## config.mk

```make
export PLATFORM = asap7
export DESIGN_NAME = sram_bank_sched
export DESIGN_NICKNAME = d
export VERILOG_FILES = /design/src/rtl/sram_bank_sched_pkg.sv /design/src/rtl/sram_sched_rr_arb.sv /design/src/rtl/sram_bank_sched.sv
export SDC_FILE = /design/constraint.sdc
export NUM_CORES = 1
export LEC_CHECK = 0
export BUFFER_PORTS_ARGS = -buffer_cell BUFx3_ASAP7_75t_R
export CAP_MARGIN = 20
export CORE_ASPECT_RATIO = 0.5
export CORE_MARGIN = 3
export CORE_UTILIZATION = 50
export CORNER = BC
export DETAILED_ROUTE_END_ITERATION = 16
export PLACE_DENSITY = 0.81
export SYNTH_ARGS = -nofsm -noshare
export SYNTH_HDL_FRONTEND = slang
export SYNTH_HIERARCHICAL = 1
export SYNTH_MINIMUM_KEEP_SIZE = 0
export SYNTH_SLANG_ARGS = --single-unit
```

## constraint.sdc

```tcl
# times in ps, capacitances in fF
create_clock -name clk -period 240 [get_ports clk]
set_clock_uncertainty 20 [all_clocks]
set_input_delay 24 -clock clk [delete_from_list [all_inputs] [get_ports clk]]
set_output_delay 24 -clock clk [all_outputs]
set_load 2 [all_outputs]
```

## src/rtl/sram_bank_sched_pkg.sv

```systemverilog
// Shared types and default geometry for the Bennett-clocked SRAM bank scheduler.
package sram_bank_sched_pkg;

  localparam int DEF_PHASES = 5;
  localparam int DEF_AW     = 5;
  localparam int DEF_DW     = 16;

  typedef enum logic [1:0] {
    IDLE,
    SETUP,
    EVAL,
    HOLD
  } sched_state_e;

  typedef enum logic {
    OP_RD,
    OP_WR
  } op_e;

endpackage

```

## src/rtl/sram_sched_rr_arb.sv

```systemverilog
// Two-requester round-robin arbiter; req[0] is the reader, req[1] the writer.
module sram_sched_rr_arb (
  input  logic       clk,
  input  logic       reset,
  input  logic [1:0] req,
  input  logic       advance,
  output logic [1:0] grant
);

  // Index of the requester granted most recently; 0 after reset so the writer wins first.
  logic last_grant;

  always_comb begin
    grant = 2'b00;
    case (req)
      2'b01:   grant = 2'b01;
      2'b10:   grant = 2'b10;
      2'b11:   grant = last_grant ? 2'b01 : 2'b10;
      default: grant = 2'b00;
    endcase
  end

  always_ff @(posedge clk) begin
    if (reset) begin
      last_grant <= 1'b0;
    end else if (advance && (grant != 2'b00)) begin
      last_grant <= grant[1];
    end
  end

endmodule

```

## src/rtl/sram_bank_sched.sv

```systemverilog
// Schedules one read or write per instruction window onto an SRAM bank using a
// SETUP / EVAL / HOLD sequence sized by the Bennett clock phase count.
module sram_bank_sched
  import sram_bank_sched_pkg::*;
#(
  parameter int PHASES = DEF_PHASES,
  parameter int AW     = DEF_AW,
  parameter int DW     = DEF_DW
) (
  input  logic          clk,
  input  logic          reset,
  input  logic          instFlag,
  input  logic          rd_req,
  input  logic [AW-1:0] rd_addr_a,
  input  logic [AW-1:0] rd_addr_b,
  output logic          rd_ready,
  output logic          rd_valid,
  output logic [DW-1:0] rd_data_a,
  output logic [DW-1:0] rd_data_b,
  input  logic          wr_req,
  input  logic [AW-1:0] wr_addr,
  input  logic [DW-1:0] wr_data,
  output logic          wr_ready,
  output logic [AW-1:0] bank_addr_a,
  output logic [AW-1:0] bank_addr_b,
  output logic [DW-1:0] bank_in,
  output logic          bank_read_en,
  output logic          bank_write_en,
  output logic          bank_regwrt_bar,
  input  logic [DW-1:0] bank_out_a,
  input  logic [DW-1:0] bank_out_b,
  output logic          busy
);

  localparam int CW = $clog2(PHASES + 1);

  sched_state_e  state, state_nxt;
  logic [CW-1:0] phase_cnt;
  logic          last_phase;
  logic          inst_prev;
  logic          inst_rise;
  logic          launch;
  logic [1:0]    grant;

  op_e           lat_op;
  logic [AW-1:0] lat_addr_a;
  logic [AW-1:0] lat_addr_b;
  logic [DW-1:0] lat_data;

  assign inst_rise  = instFlag & ~inst_prev;
  assign launch     = (state == IDLE) & inst_rise & (rd_req | wr_req) & ~reset;
  assign last_phase = (phase_cnt == CW'(PHASES - 1));

  sram_sched_rr_arb u_arb (
    .clk     (clk),
    .reset   (reset),
    .req     ({wr_req, rd_req}),
    .advance (launch),
    .grant   (grant)
  );

  // Ready is a same-cycle handshake: it exists only in the launch cycle.
  assign rd_ready = launch & grant[0];
  assign wr_ready = launch & grant[1];
  assign busy     = (state != IDLE);

  // NOTE: every output of this block gets a default first, so no path leaves one unassigned and no latch is inferred.
  always_comb begin
    state_nxt = state;
    case (state)
      IDLE:    if (launch) state_nxt = SETUP;
      SETUP:   state_nxt = EVAL;
      EVAL:    if (last_phase) state_nxt = HOLD;
      HOLD:    if (last_phase) state_nxt = IDLE;
      default: state_nxt = IDLE;
    endcase
  end

  // NOTE: sequential state uses non-blocking assignments so all registers see pre-edge values.
  always_ff @(posedge clk) begin
    if (reset) begin
      state      <= IDLE;
      phase_cnt  <= '0;
      inst_prev  <= 1'b0;
      lat_op     <= OP_RD;
      lat_addr_a <= '0;
      lat_addr_b <= '0;
      lat_data   <= '0;
      rd_valid   <= 1'b0;
      rd_data_a  <= '0;
      rd_data_b  <= '0;
    end else begin
      state     <= state_nxt;
      inst_prev <= instFlag;

      if (state_nxt != state) begin
        phase_cnt <= '0;
      end else if (state == EVAL || state == HOLD) begin
        phase_cnt <= phase_cnt + CW'(1);
      end

      if (launch) begin
        if (grant[1]) begin
          lat_op     <= OP_WR;
          lat_addr_a <= wr_addr;
          lat_addr_b <= '0;
          lat_data   <= wr_data;
        end else begin
          lat_op     <= OP_RD;
          lat_addr_a <= rd_addr_a;
          lat_addr_b <= rd_addr_b;
          lat_data   <= '0;
        end
      end

      // Capture on the last EVAL cycle so rd_valid lands on the first HOLD cycle.
      rd_valid <= (state == EVAL) && last_phase && (lat_op == OP_RD);
      if ((state == EVAL) && last_phase && (lat_op == OP_RD)) begin
        rd_data_a <= bank_out_a;
        rd_data_b <= bank_out_b;
      end
    end
  end

  always_comb begin
    bank_addr_a     = '0;
    bank_addr_b     = '0;
    bank_in         = '0;
    bank_read_en    = 1'b0;
    bank_write_en   = 1'b0;
    bank_regwrt_bar = 1'b1;
    if (state != IDLE) begin
      bank_addr_a = lat_addr_a;
      bank_addr_b = lat_addr_b;
      bank_in     = lat_data;
      if (state == EVAL) begin
        bank_read_en    = (lat_op == OP_RD);
        bank_write_en   = (lat_op == OP_WR);
        bank_regwrt_bar = (lat_op != OP_WR);
      end
    end
  end

endmodule

```

==> impl_results.md, run 1 <==
* Status: finished, final reports clean
* Die height at 12.65 um
* Hold slack at 2.113 ps
* Setup ws final at 7.981 ps
* Die Wd at 19.29 um
* Final Cycle Share at 0.9667
* CTS clk-pin slew, worst paths at 17 ps
* Post-synth ARST share at 0
* Sequential power share at 0.422
* Synthesized area at 44.16 um^2
* Worst-Skew Late Latency at 47 ps
* Leakage power at 0.04876 uW
* Die area at 244.0 um^2
* Worst-margin pin slew at 88.65 ps
* First-pass GRT wire length at 2061 um
* Drt initial violations at 105
* Arrival @ worst endpoint at 188 ps
* Final Non-Filler Cells at 700
* Critical Path RT at 196 ps
* Maximum VDD drop at 7328 uV
* Cell accounting for the most synthesized area: DFFHQNx1
* WL/cell at 2.107 um
* Setup crit end kind: output port
* Largest net degree at the start of global routing at 40
* Max Clk Rate at 4.310 GHz
* Combinational share of power at 0.144
* DR vias at 4281
* Routed Antenna Nets at 0
* Final WL at 1475 um
* Total Routing Usage GR at 0.06698
* Share of cells above drive strength 1 at 0.6024
* Number of cells after detailed placement at 504
* CP Max Fanout at 16
* Clock Tree Buf Depth at 2
* Yosys warns at 33
* Diodes inserted at 0
* Distinct cells, synth at 30
* Synthesized net count at 413
* Top_reg_cell synth: DFFHQNx1
* Setup slack at placement at 21.20 ps
* Core box area at 82.16 um^2
* DP Wirelength at 972.1 um
* Synthesis-stage register bit count at 67
* Final Setup Violations at 0
* CTS buffer count at 9
* Power Internal at 810.5 uW
* Placer congestion estimate at 0.5269
* Setup TNS at 0 ps
* DRC viols at 0
* CTS tree: built
* Sw Pwr at 234.7 uW
* Startpoint types: flop
* Pre-antenna DRT Iters at 3
* Clock network power share at 0.434
* Hold Path Class: in -> reg
* Sw Ratio at 0.2245
* Fin nets at 717
* IO Pins at 133
* Register area share after synthesis at 0.4424
* Row count at 23
* Synth-to-layout area growth at 61.27%
* PD cells at 14670 mW/mm^2
* Clk sink count at 67
* Mapped Avg Cell Area at 0.1280 um^2
* # H-tree levels at 3
* Crit path time final at 232.0 ps
* Vias in the first global route at 3915
* Fin. max-slew vios at 0
* Max-cap viol count at 0
* Port-buffer cells at 132
* WS Path Type: reg -> out
* Fillers at 322
* Total design power at 1045 uW
* GR Overflow Total at 0
* Max-slew headroom at 0.7230
* Clock Tree Root: BUFx4
* RSZ-0062 raised after global routing: false
* Initial core utilization at 0.5375
* Synth top area share at 0.4424
* Via density at 6.116
* Ranking of synthesized cells by area: DFFHQNx1 44%, OA211x2 9.8%, NOR2x1 9.7%
* Post-synthesis cell count at 345
* Final Hold Fails at 0
flip-flops by register name, summed over array words and instances (netlist names):
register and cells:
lat_addr_b 5, lat_addr_a 5, lat_op 1, rd_data_a 16, u_arb/last_grant 1, lat_data 16
rd_data_b 16, phase_cnt 3, state 2, rd_valid 1, inst_prev 1
through the flow:
| step | instance area (um^2) | util |
|---|---|---|
| 2_1_floorplan | 44.16 | - |
| 3_5_place_dp | 55.29 | 0.6729 |
| 6_report | 71.22 | 0.8669 |
| 5_1_grt | 71.22 | 0.8669 |
| 4_1_cts | 65.83 | 0.8012 |
| 3_3_place_gp | 55.29 | 0.6729 |
Yosys cell counts, types with 4 or more instances:
cell type  instances
AO21x1            17
NAND2x1           39
AND3x1            26
OA21x2             5
AOI211x1           5
BUFx6f             4
BUFx2             18
INVx1             46
NOR2x1            49
DFFHQNx1          67
AO21x2             4
OA211x2           37
worst paths after layout:
kind         cells after the start  slack (ps)         start             to
max reg2reg                      6          12  phase_cnt[0]  rd_data_b[12]
max                              5           8      state[1]       wr_ready
min reg2reg                      2          32  phase_cnt[1]   phase_cnt[1]
min                              5           2   wr_data[12]   lat_data[12]
logic make-up (layout without fill, tap and decap cells):
kind of cell	after synthesis	count (layout)	share of synthesized area
simple gates	127	127	0.2562
compound gates	75	75	0.1912
buf+inv	75	384	0.1066
flops	67	67	0.4424
xor+xnor	1	1	0.003632
cell usage in the layout (no fill, tap or decap), drive strengths merged, types with 4 or more instances in the layout:
| cell type | Yosys | final |
|---|---|---|
| AND2 | 4 | 4 |
| AND3 | 26 | 26 |
| AO21 | 21 | 21 |
| AOI211 | 5 | 5 |
| BUF | 27 | 333 |
| DFFHQN | 67 | 67 |
| INV | 48 | 51 |
| NAND2 | 40 | 40 |
| NOR2 | 49 | 49 |
| OA21 | 5 | 5 |
| OA211 | 37 | 37 |
final cells by class:
cell class	count	area, um^2	area share
clock inverter	2	0.1750	0.002456
timing repair buffer	319	25.41	0.3568
clock buffer	14	2.493	0.03501
timing repair inverter	1	0.08748	0.001228
tap	46	1.341	0.01883
sequential	67	19.55	0.2745
inverter	48	2.202	0.03091
multi-input combinational	203	19.96	0.2802
power by group through the flow:
stage	Sequential (uW)	Combinational [uW]	Clock [uW]
final	441	150	454
after global routing	441	156	468
after CTS	441	123	454
after detailed placement	457	95.2	0
after global placement	457	93.8	0
after floorplan	456	60.5	0
repair_timing:
| action | in CTS | in global routing |
|---|---|---|
| endpoints found under the hold margin | 61 | 26 |
| gates cloned | 0 | 1 |
| pin swaps | 0 | 1 |
| setup endpoints to repair | 17 | 3 |
| setup buffers | 2 | 0 |
| gates resized for setup | 2 | 3 |
| hold buffers | 105 | 72 |
worst max-delay path, stage by stage, from the launching register on:
cell and delay, ps:
DFFHQNx2 46, AND2x6 27, NAND2x2 20, INVx6 12, AND2x2 19, BUFx3 14
per-layer routing:
metal / part of all wire / wire length (um) / track usage / up-vias
M1: - / - / - / 1727
M2: 0.28 / 406 / 0.1060 / 2197
M3: 0.50 / 734 / 0.1378 / 252
M4: 0.12 / 182 / 0.04395 / 105
M5: 0.10 / 151 / 0.04113 / 0
M6: 0 / 0 / 0 / 0
M7: 0 / 0 / 0 / -
Power figures use the tool's default switching activity.
==> run 2, diff against run 1 <==
PLACE_DENSITY = 0.82   (was 0.81)
==> run 2 against run 1 <==
Compared with the run above:
- design area is 3.1% lower
- first-iteration DRC count fell by 38%
- combinational power about the same
- highest routed layer unchanged
- sequential power about the same
- global-route usage fell by 0.35 points
- final cell count is 2.3% lower
==> impl_results.md, run 2 (synthesis results as in run 1) <==
* WL/cell at 2.026 um (was 2.107 um)
* Worst-Skew Late Latency at 46 ps (was 47 ps)
* DP Wirelength at 905.5 um (was 972.1 um)
* Largest registers: lat_data x16, rd_data_a x16, rd_data_b x16 (unchanged)
* PD cells at 12800 mW/mm^2 (was 14670 mW/mm^2)
* Row count at 23 (unchanged)
* Clk sink count at 67 (unchanged)
* Final Setup Violations at 0 (unchanged)
* Critical R2R Capture: rd_data_a[3] (was rd_data_b[12])
* Die height at 12.65 um (unchanged)
* Hold endpoint: lat_data[13] (was lat_data[12])
* Vias in the first global route at 3783 (was 3915)
* Core box area at 82.16 um^2 (unchanged)
* M2 Resource Use GR at 0.1017 (was 0.1060)
* Die area at 244.0 um^2 (unchanged)
* Setup slack at placement at 32.89 ps (was 21.20 ps)
* Fin nets at 702 (was 717)
* Critical Path RT at 196 ps (about the same)
* Routed Antenna Nets at 0 (unchanged)
* Crit-path cells: AND2x4, NAND2x2, INVx4, AND2x2, BUFx3 (was AND2x6, NAND2x2, INVx6, AND2x2, BUFx3)
* Clock Tree Root: BUFx4 (unchanged)
* CP Max Fanout at 32 (was 16)
* Maximum VDD drop at 7167 uV (was 7328 uV)
* Pre-antenna DRT Iters at 4 (was 3)
* Gr busiest metal: M3 (unchanged)
* Worst setup path startpoint: state[0] (was state[1])
* Setup ws final at 5.598 ps (was 7.981 ps)
* Number of cells after detailed placement at 504 (unchanged)
* Commonest non-fill, non-tap cell in the layout: BUFx2 (unchanged)
* IO Pins at 133 (unchanged)
* Worst R2R Path Depth at 6 (unchanged)
* Commonest non-fill, non-tap cells in the layout: 166 x BUFx2, 138 x BUFx3, 66 x DFFHQNx1 (was 177 x BUFx2, 140 x BUFx3, 66 x DFFHQNx1)
* First-pass GRT wire length at 1953 um (was 2061 um)
* M3 usage at 0.1257 (was 0.1378)
* WS Path Type: reg -> out (unchanged)
* Clock Tree Buf Depth at 2 (unchanged)
* Arrival @ worst endpoint at 190 ps (was 188 ps)
* Drt initial violations at 65 (was 105)
* DR vias at 4119 (was 4281)
* Max-cap viol count at 0 (unchanged)
* Fillers at 375 (was 322)
* DRC viols at 0 (unchanged)
* Max Clk Rate at 4.266 GHz (was 4.310 GHz)
* Crit path time final at 234.4 ps (was 232.0 ps)
* CP delay by family, top: simple AND/OR/NAND/NOR gates (unchanged)
* Min-delay src: wr_data[13] (was wr_data[12])
* Largest net degree at the start of global routing at 40 (unchanged)
* Reg2Reg Setup Slack at 17 ps (was 12 ps)
* CTS tree: built (unchanged)
* Die Wd at 19.29 um (unchanged)
* Leakage power at 0.04648 uW (was 0.04876 uW)
* Worst-margin pin slew at 88.10 ps (was 88.65 ps)
* CTS buffer count at 9 (unchanged)
* Final WL at 1386 um (was 1475 um)
* Fin. max-slew vios at 0 (unchanged)
* Crit-path max cell delay at 46 ps (about the same)
* Startpoint types: flop (unchanged)
* Max-slew headroom at 0.7247 (was 0.7230)
* Synth-to-layout area growth at 56.32% (was 61.27%)
* Setup TNS at 0 ps (unchanged)
* Status: finished, final reports clean (unchanged)
* Placed Area at 55.35 um^2 (was 55.29 um^2)
* GRT M4 Usage at 0.04153 (was 0.04395)
* Via density at 6.022 (was 6.116)
* Final Non-Filler Cells at 684 (was 700)
* Share of cells above drive strength 1 at 0.5925 (was 0.6024)
* Port-buffer cells at 132 (unchanged)
* CP bufs+invs at 2 (unchanged)
* Slowest stage cell, crit path: DFFHQNx1 (was DFFHQNx2)
* Total Routing Usage GR at 0.06352 (was 0.06698)
* GR Overflow Total at 0 (unchanged)
* Min-Delay Path Depth at 5 (unchanged)
* Diodes inserted at 0 (unchanged)
* Setup crit end kind: output port (unchanged)
* Final Cycle Share at 0.9767 (was 0.9667)
* Worst r2r src: phase_cnt[0] (unchanged)
* Hold Path Class: in -> reg (unchanged)
* CTS clk-pin slew, worst paths at 17 ps (about the same)
* Design Area, Final at 69.04 um^2 (was 71.22 um^2)
* Final Hold Fails at 0 (unchanged)
* Placer congestion estimate at 0.5407 (was 0.5269)
* Initial core utilization at 0.5375 (unchanged)
* # H-tree levels at 3 (unchanged)
-- run 2: changes by cell type in the layout (fill, tap and decap cells not counted), moves of 2 or more --
cell    delta
BUFx2     -11
BUFx12     -2
BUFx24     -2
BUFx3      -2
BUFx4f     +2
-- run 2: layer usage --
layer,vias up,routed length [um]
M1,1696,-
M4,98,172
M3,256,640
M6,0,0
M5,0,161
M2,2069,412
M7,-,0
-- run 2: timing repair --
item	4_1_cts	5_1_grt
setup buffers	1	0
hold endpoints to repair	61	25
setup endpoints to repair	25	17
pin swaps	0	0
gates resized for setup	1	1
hold buffers	106	58
-- run 2: per-stage QoR --
stage | hold slack, ps | total power (uW) | util
floorplan | 6.956 | 516.3 | -
global placement | 19.19 | 551.7 | 0.6736
detailed placement | 19.24 | 552.3 | 0.6736
CTS | -22.25 | 863.4 | 0.7885
global route | 0.6258 | 904.2 | 0.8403
finish | 1.800 | 884.0 | 0.8403
-- run 2: tightest hold or removal path, delay by kind of cell --
family | cells | cell delay [ps]
buf+inv | 3 | 34
compound gates | 1 | 12
simple gates | 1 | 10
-- run 2: worst max-delay path by stage --
| stage | endpoint | cells after the start |
|---|---|---|
| 2_1_floorplan | rd_data_b[5] | 6 |
| 3_3_place_gp | rd_data_b[4] | 5 |
| 3_5_place_dp | rd_data_b[13] | 5 |
| 4_1_cts | bank_addr_a[0] | 4 |
| 5_1_grt | rd_ready | 5 |
| 6_report | rd_ready | 5 |
-- run 2: layout make-up --
cell class                      count  area, um^2  share of cell area
Clock buffer                       14       1.531             0.02218
Clock inverter                      1     0.07290            0.001056
Tap cell                           46       1.341             0.01943
Timing Repair Buffer              305       24.44              0.3540
Inverter                           48       2.172             0.03147
Sequential cell                    67       19.55              0.2832
Multi-Input combinational cell    203       19.93              0.2887
-- run 2: where the power goes --
group	leakage [uW]	switching (uW)	total [uW]	internal, uW
Clock	0.00122	145	295	150
Combinational	0.0342	59.7	147	87.8
Sequential	0.0111	8.35	442	434
==> run 3, diff against run 2 <==
CORE_UTILIZATION = 54   (was 50)
PLACE_DENSITY = 0.88   (was 0.82)
clock period = 270 ps   (was 240 ps; I/O delays follow)
==> run 3 against run 2 <==
Compared with the run above:
- sequential power fell by 11%
- via count is 2.2% lower
- non-clock buffer count shrank 34
- combinational power down 12%
- flip-flop and latch count stayed put
- global-route usage increased by 0.65 points
- register-to-register slack is essentially flat
- design area fell by 3.4%
- largest cell class unchanged
- largest power group unchanged
- highest routed layer unchanged
==> impl_results.md, run 3 (synthesis results as in run 1) <==
* Final WL at 1413 um (was 1386 um)
* Commonest non-fill, non-tap cells in the layout: 140 x BUFx3, 132 x BUFx2, 66 x DFFHQNx1 (was 166 x BUFx2, 138 x BUFx3, 66 x DFFHQNx1)
* WL/cell at 2.174 um (was 2.026 um)
* GR Overflow Total at 0 (unchanged)
* Setup TNS at 0 ps (unchanged)
* M4 WL at 162 um (was 172 um)
* Share of cells above drive strength 1 at 0.5710 (was 0.5925)
* Startpoint types: flop (unchanged)
* WS Path Type: reg -> out (unchanged)
* Leakage power at 0.04444 uW (was 0.04648 uW)
* Sw Pwr at 198.5 uW (was 212.8 uW)
* Worst-margin pin slew at 90.26 ps (was 88.10 ps)
* CTS clk-pin slew, worst paths at 16 ps (was 17 ps)
* Clock network power share at 0.353 (was 0.333)
* Setup crit end kind: output port (unchanged)
* Die height at 12.40 um (was 12.65 um)
* Fin. max-slew vios at 0 (unchanged)
* Arrival @ worst endpoint at 210 ps (was 190 ps)
* Crit-path cells: AND2x6, NAND2x2, INVx4, AND2x2, BUFx3 (was AND2x4, NAND2x2, INVx4, AND2x2, BUFx3)
* Top Metal Used: M5 (unchanged)
* DRC viols at 0 (unchanged)
* Core box area at 75.70 um^2 (was 82.16 um^2)
* Total design power at 808.9 uW (was 884.0 uW)
* Drt initial violations at 155 (was 65)
* Sw Ratio at 0.2454 (was 0.2408)
* Initial core utilization at 0.5834 (was 0.5375)
* Clock Tree Buf Depth at 2 (unchanged)
* Port-buffer cells at 132 (unchanged)
* Via density at 6.200 (was 6.022)
* Routed Antenna Nets at 0 (unchanged)
* Largest registers: lat_data x16, rd_data_a x16, rd_data_b x16 (unchanged)
* Max-cap viol count at 0 (unchanged)
* Die area at 232.9 um^2 (was 244.0 um^2)
* Maximum VDD drop at 5630 uV (was 7167 uV)
* Status: finished, final reports clean (unchanged)
* Final Setup Violations at 0 (unchanged)
* # H-tree levels at 3 (unchanged)
* DRT M2 WL at 419 um (was 412 um)
* Largest net degree at the start of global routing at 42 (was 40)
* Critical Path RT at 223 ps (was 196 ps)
* Final Non-Filler Cells at 650 (was 684)
* Sequential power share at 0.486 (was 0.500)
* RSZ-0062 raised after global routing: false
* Worst-Skew Late Latency at 46 ps (about the same)
* PD cells at 12130 mW/mm^2 (was 12800 mW/mm^2)
* IO Pins at 133 (unchanged)
* Crit-path max cell delay at 54 ps (was 46 ps)
* Placer congestion estimate at 0.5312 (was 0.5407)
* Clk sink count at 67 (unchanged)
* CP Max Fanout at 32 (unchanged)
* Placed Area at 54.91 um^2 (was 55.35 um^2)
* Clock Tree Root: BUFx4 (unchanged)
* First-pass GRT wire length at 2036 um (was 1953 um)
* Design Area, Final at 66.70 um^2 (was 69.04 um^2)
* Hold Path Class: in -> reg (unchanged)
* Max Clk Rate at 3.888 GHz
* Synth-to-layout area growth at 51.04% (was 56.32%)
* Total Routing Usage GR at 0.07003 (was 0.06352)
* Final Cycle Share at 0.9526
* M3 routed WL at 683 um (was 640 um)
* Max-slew headroom at 0.7179 (was 0.7247)
* Commonest non-fill, non-tap cell in the layout: BUFx3 (was BUFx2)
* Row count at 22 (was 23)
* Fin nets at 669 (was 702)
* Pre-antenna DRT Iters at 4 (unchanged)
* Power Internal at 610.3 uW (was 671.1 uW)
* CTS tree: built (unchanged)
* CP bufs+invs at 2 (unchanged)
* DR vias at 4030 (was 4119)
* Final Hold Fails at 0 (unchanged)
* DP Wirelength at 948.8 um (was 905.5 um)
* CTS buffer count at 9 (unchanged)
* Combinational share of power at 0.161 (was 0.167)
* Diodes inserted at 0 (unchanged)
* Crit path time final at 257.2 ps
* Setup slack at placement at 33.06 ps (was 32.89 ps)
* Setup ws final at 12.79 ps (was 5.598 ps)
* CP delay by family, top: simple AND/OR/NAND/NOR gates (unchanged)
* Slowest stage cell, crit path: DFFHQNx2 (was DFFHQNx1)
* Number of cells after detailed placement at 499 (was 504)
* Die Wd at 18.79 um (was 19.29 um)
* Vias in the first global route at 3974 (was 3783)
run 3: changes by cell type in the layout (fill, tap and decap cells not counted), sizes merged:
cell / delta
INV: +2
BUF: -35
AND2: +1
run 3: stage by stage:
| step | utilization | hold WS, ps |
|---|---|---|
| 5_1_grt | 0.8812 | 0.07413 |
| 3_5_place_dp | 0.7253 | 21.66 |
| 2_1_floorplan | - | 9.956 |
| 4_1_cts | 0.8517 | -17.88 |
| 6_report | 0.8812 | 0.7758 |
| 3_3_place_gp | 0.7253 | 21.53 |
run 3: area by class of cell:
type                    instances  area (um^2)
repair buffers                271        21.80
clock inverters                 3       0.2187
flip-flops and latches         67        19.55
well taps                      44        1.283
inverters                      48        2.172
fillers                       268        8.996
multi-input cells             204        20.11
clock buffers                  13        1.575
run 3: power groups by stage:
stage	clock network (uW)	logic [uW]	registers (uW)
after global routing	297	135	393
after detailed placement	0	83.6	407
after floorplan	0	53.8	405
final	285	130	393
after global placement	0	82.0	406
after CTS	285	118	394
run 3: per-layer routing:
layer  track usage  vias up
M7               0        -
M6               0        0
M5         0.04318        0
M4         0.04203       93
M3          0.1462      258
M2          0.1125     2047
M1               -     1632
run 3: worst paths after layout:
| kind | start | endpoint | slack [ps] | cells past startpoint |
|---|---|---|---|---|
| worst max-delay path | state[1] | wr_ready | 13 | 5 |
| worst min-delay path | reset | state[0] | 0.8 | 3 |
| worst max register to register | u_arb/last_grant | lat_addr_a[1] | 16 | 7 |
| worst min register to register | phase_cnt[1] | phase_cnt[1] | 31 | 2 |
run 3: repair_timing:
| action | 4_1_cts | 5_1_grt |
|---|---|---|
| setup buffers | 0 | 3 |
| gates resized for setup | 2 | 0 |
| hold endpoints to repair | 60 | 10 |
| cloned | 1 | 0 |
| endpoints found under the setup margin | 2 | 2 |
| pin swaps | 1 | 0 |
| hold buffers | 104 | 27 |
run 3: worst register-to-register path: stages (launching register included):
cell      delay [ps]
DFFHQNx1          49
OA21x2            40
INVx1             54
NAND2x1           11
OA211x2           29
BUFx2             15
AOI211x1          10
BUFx2             17
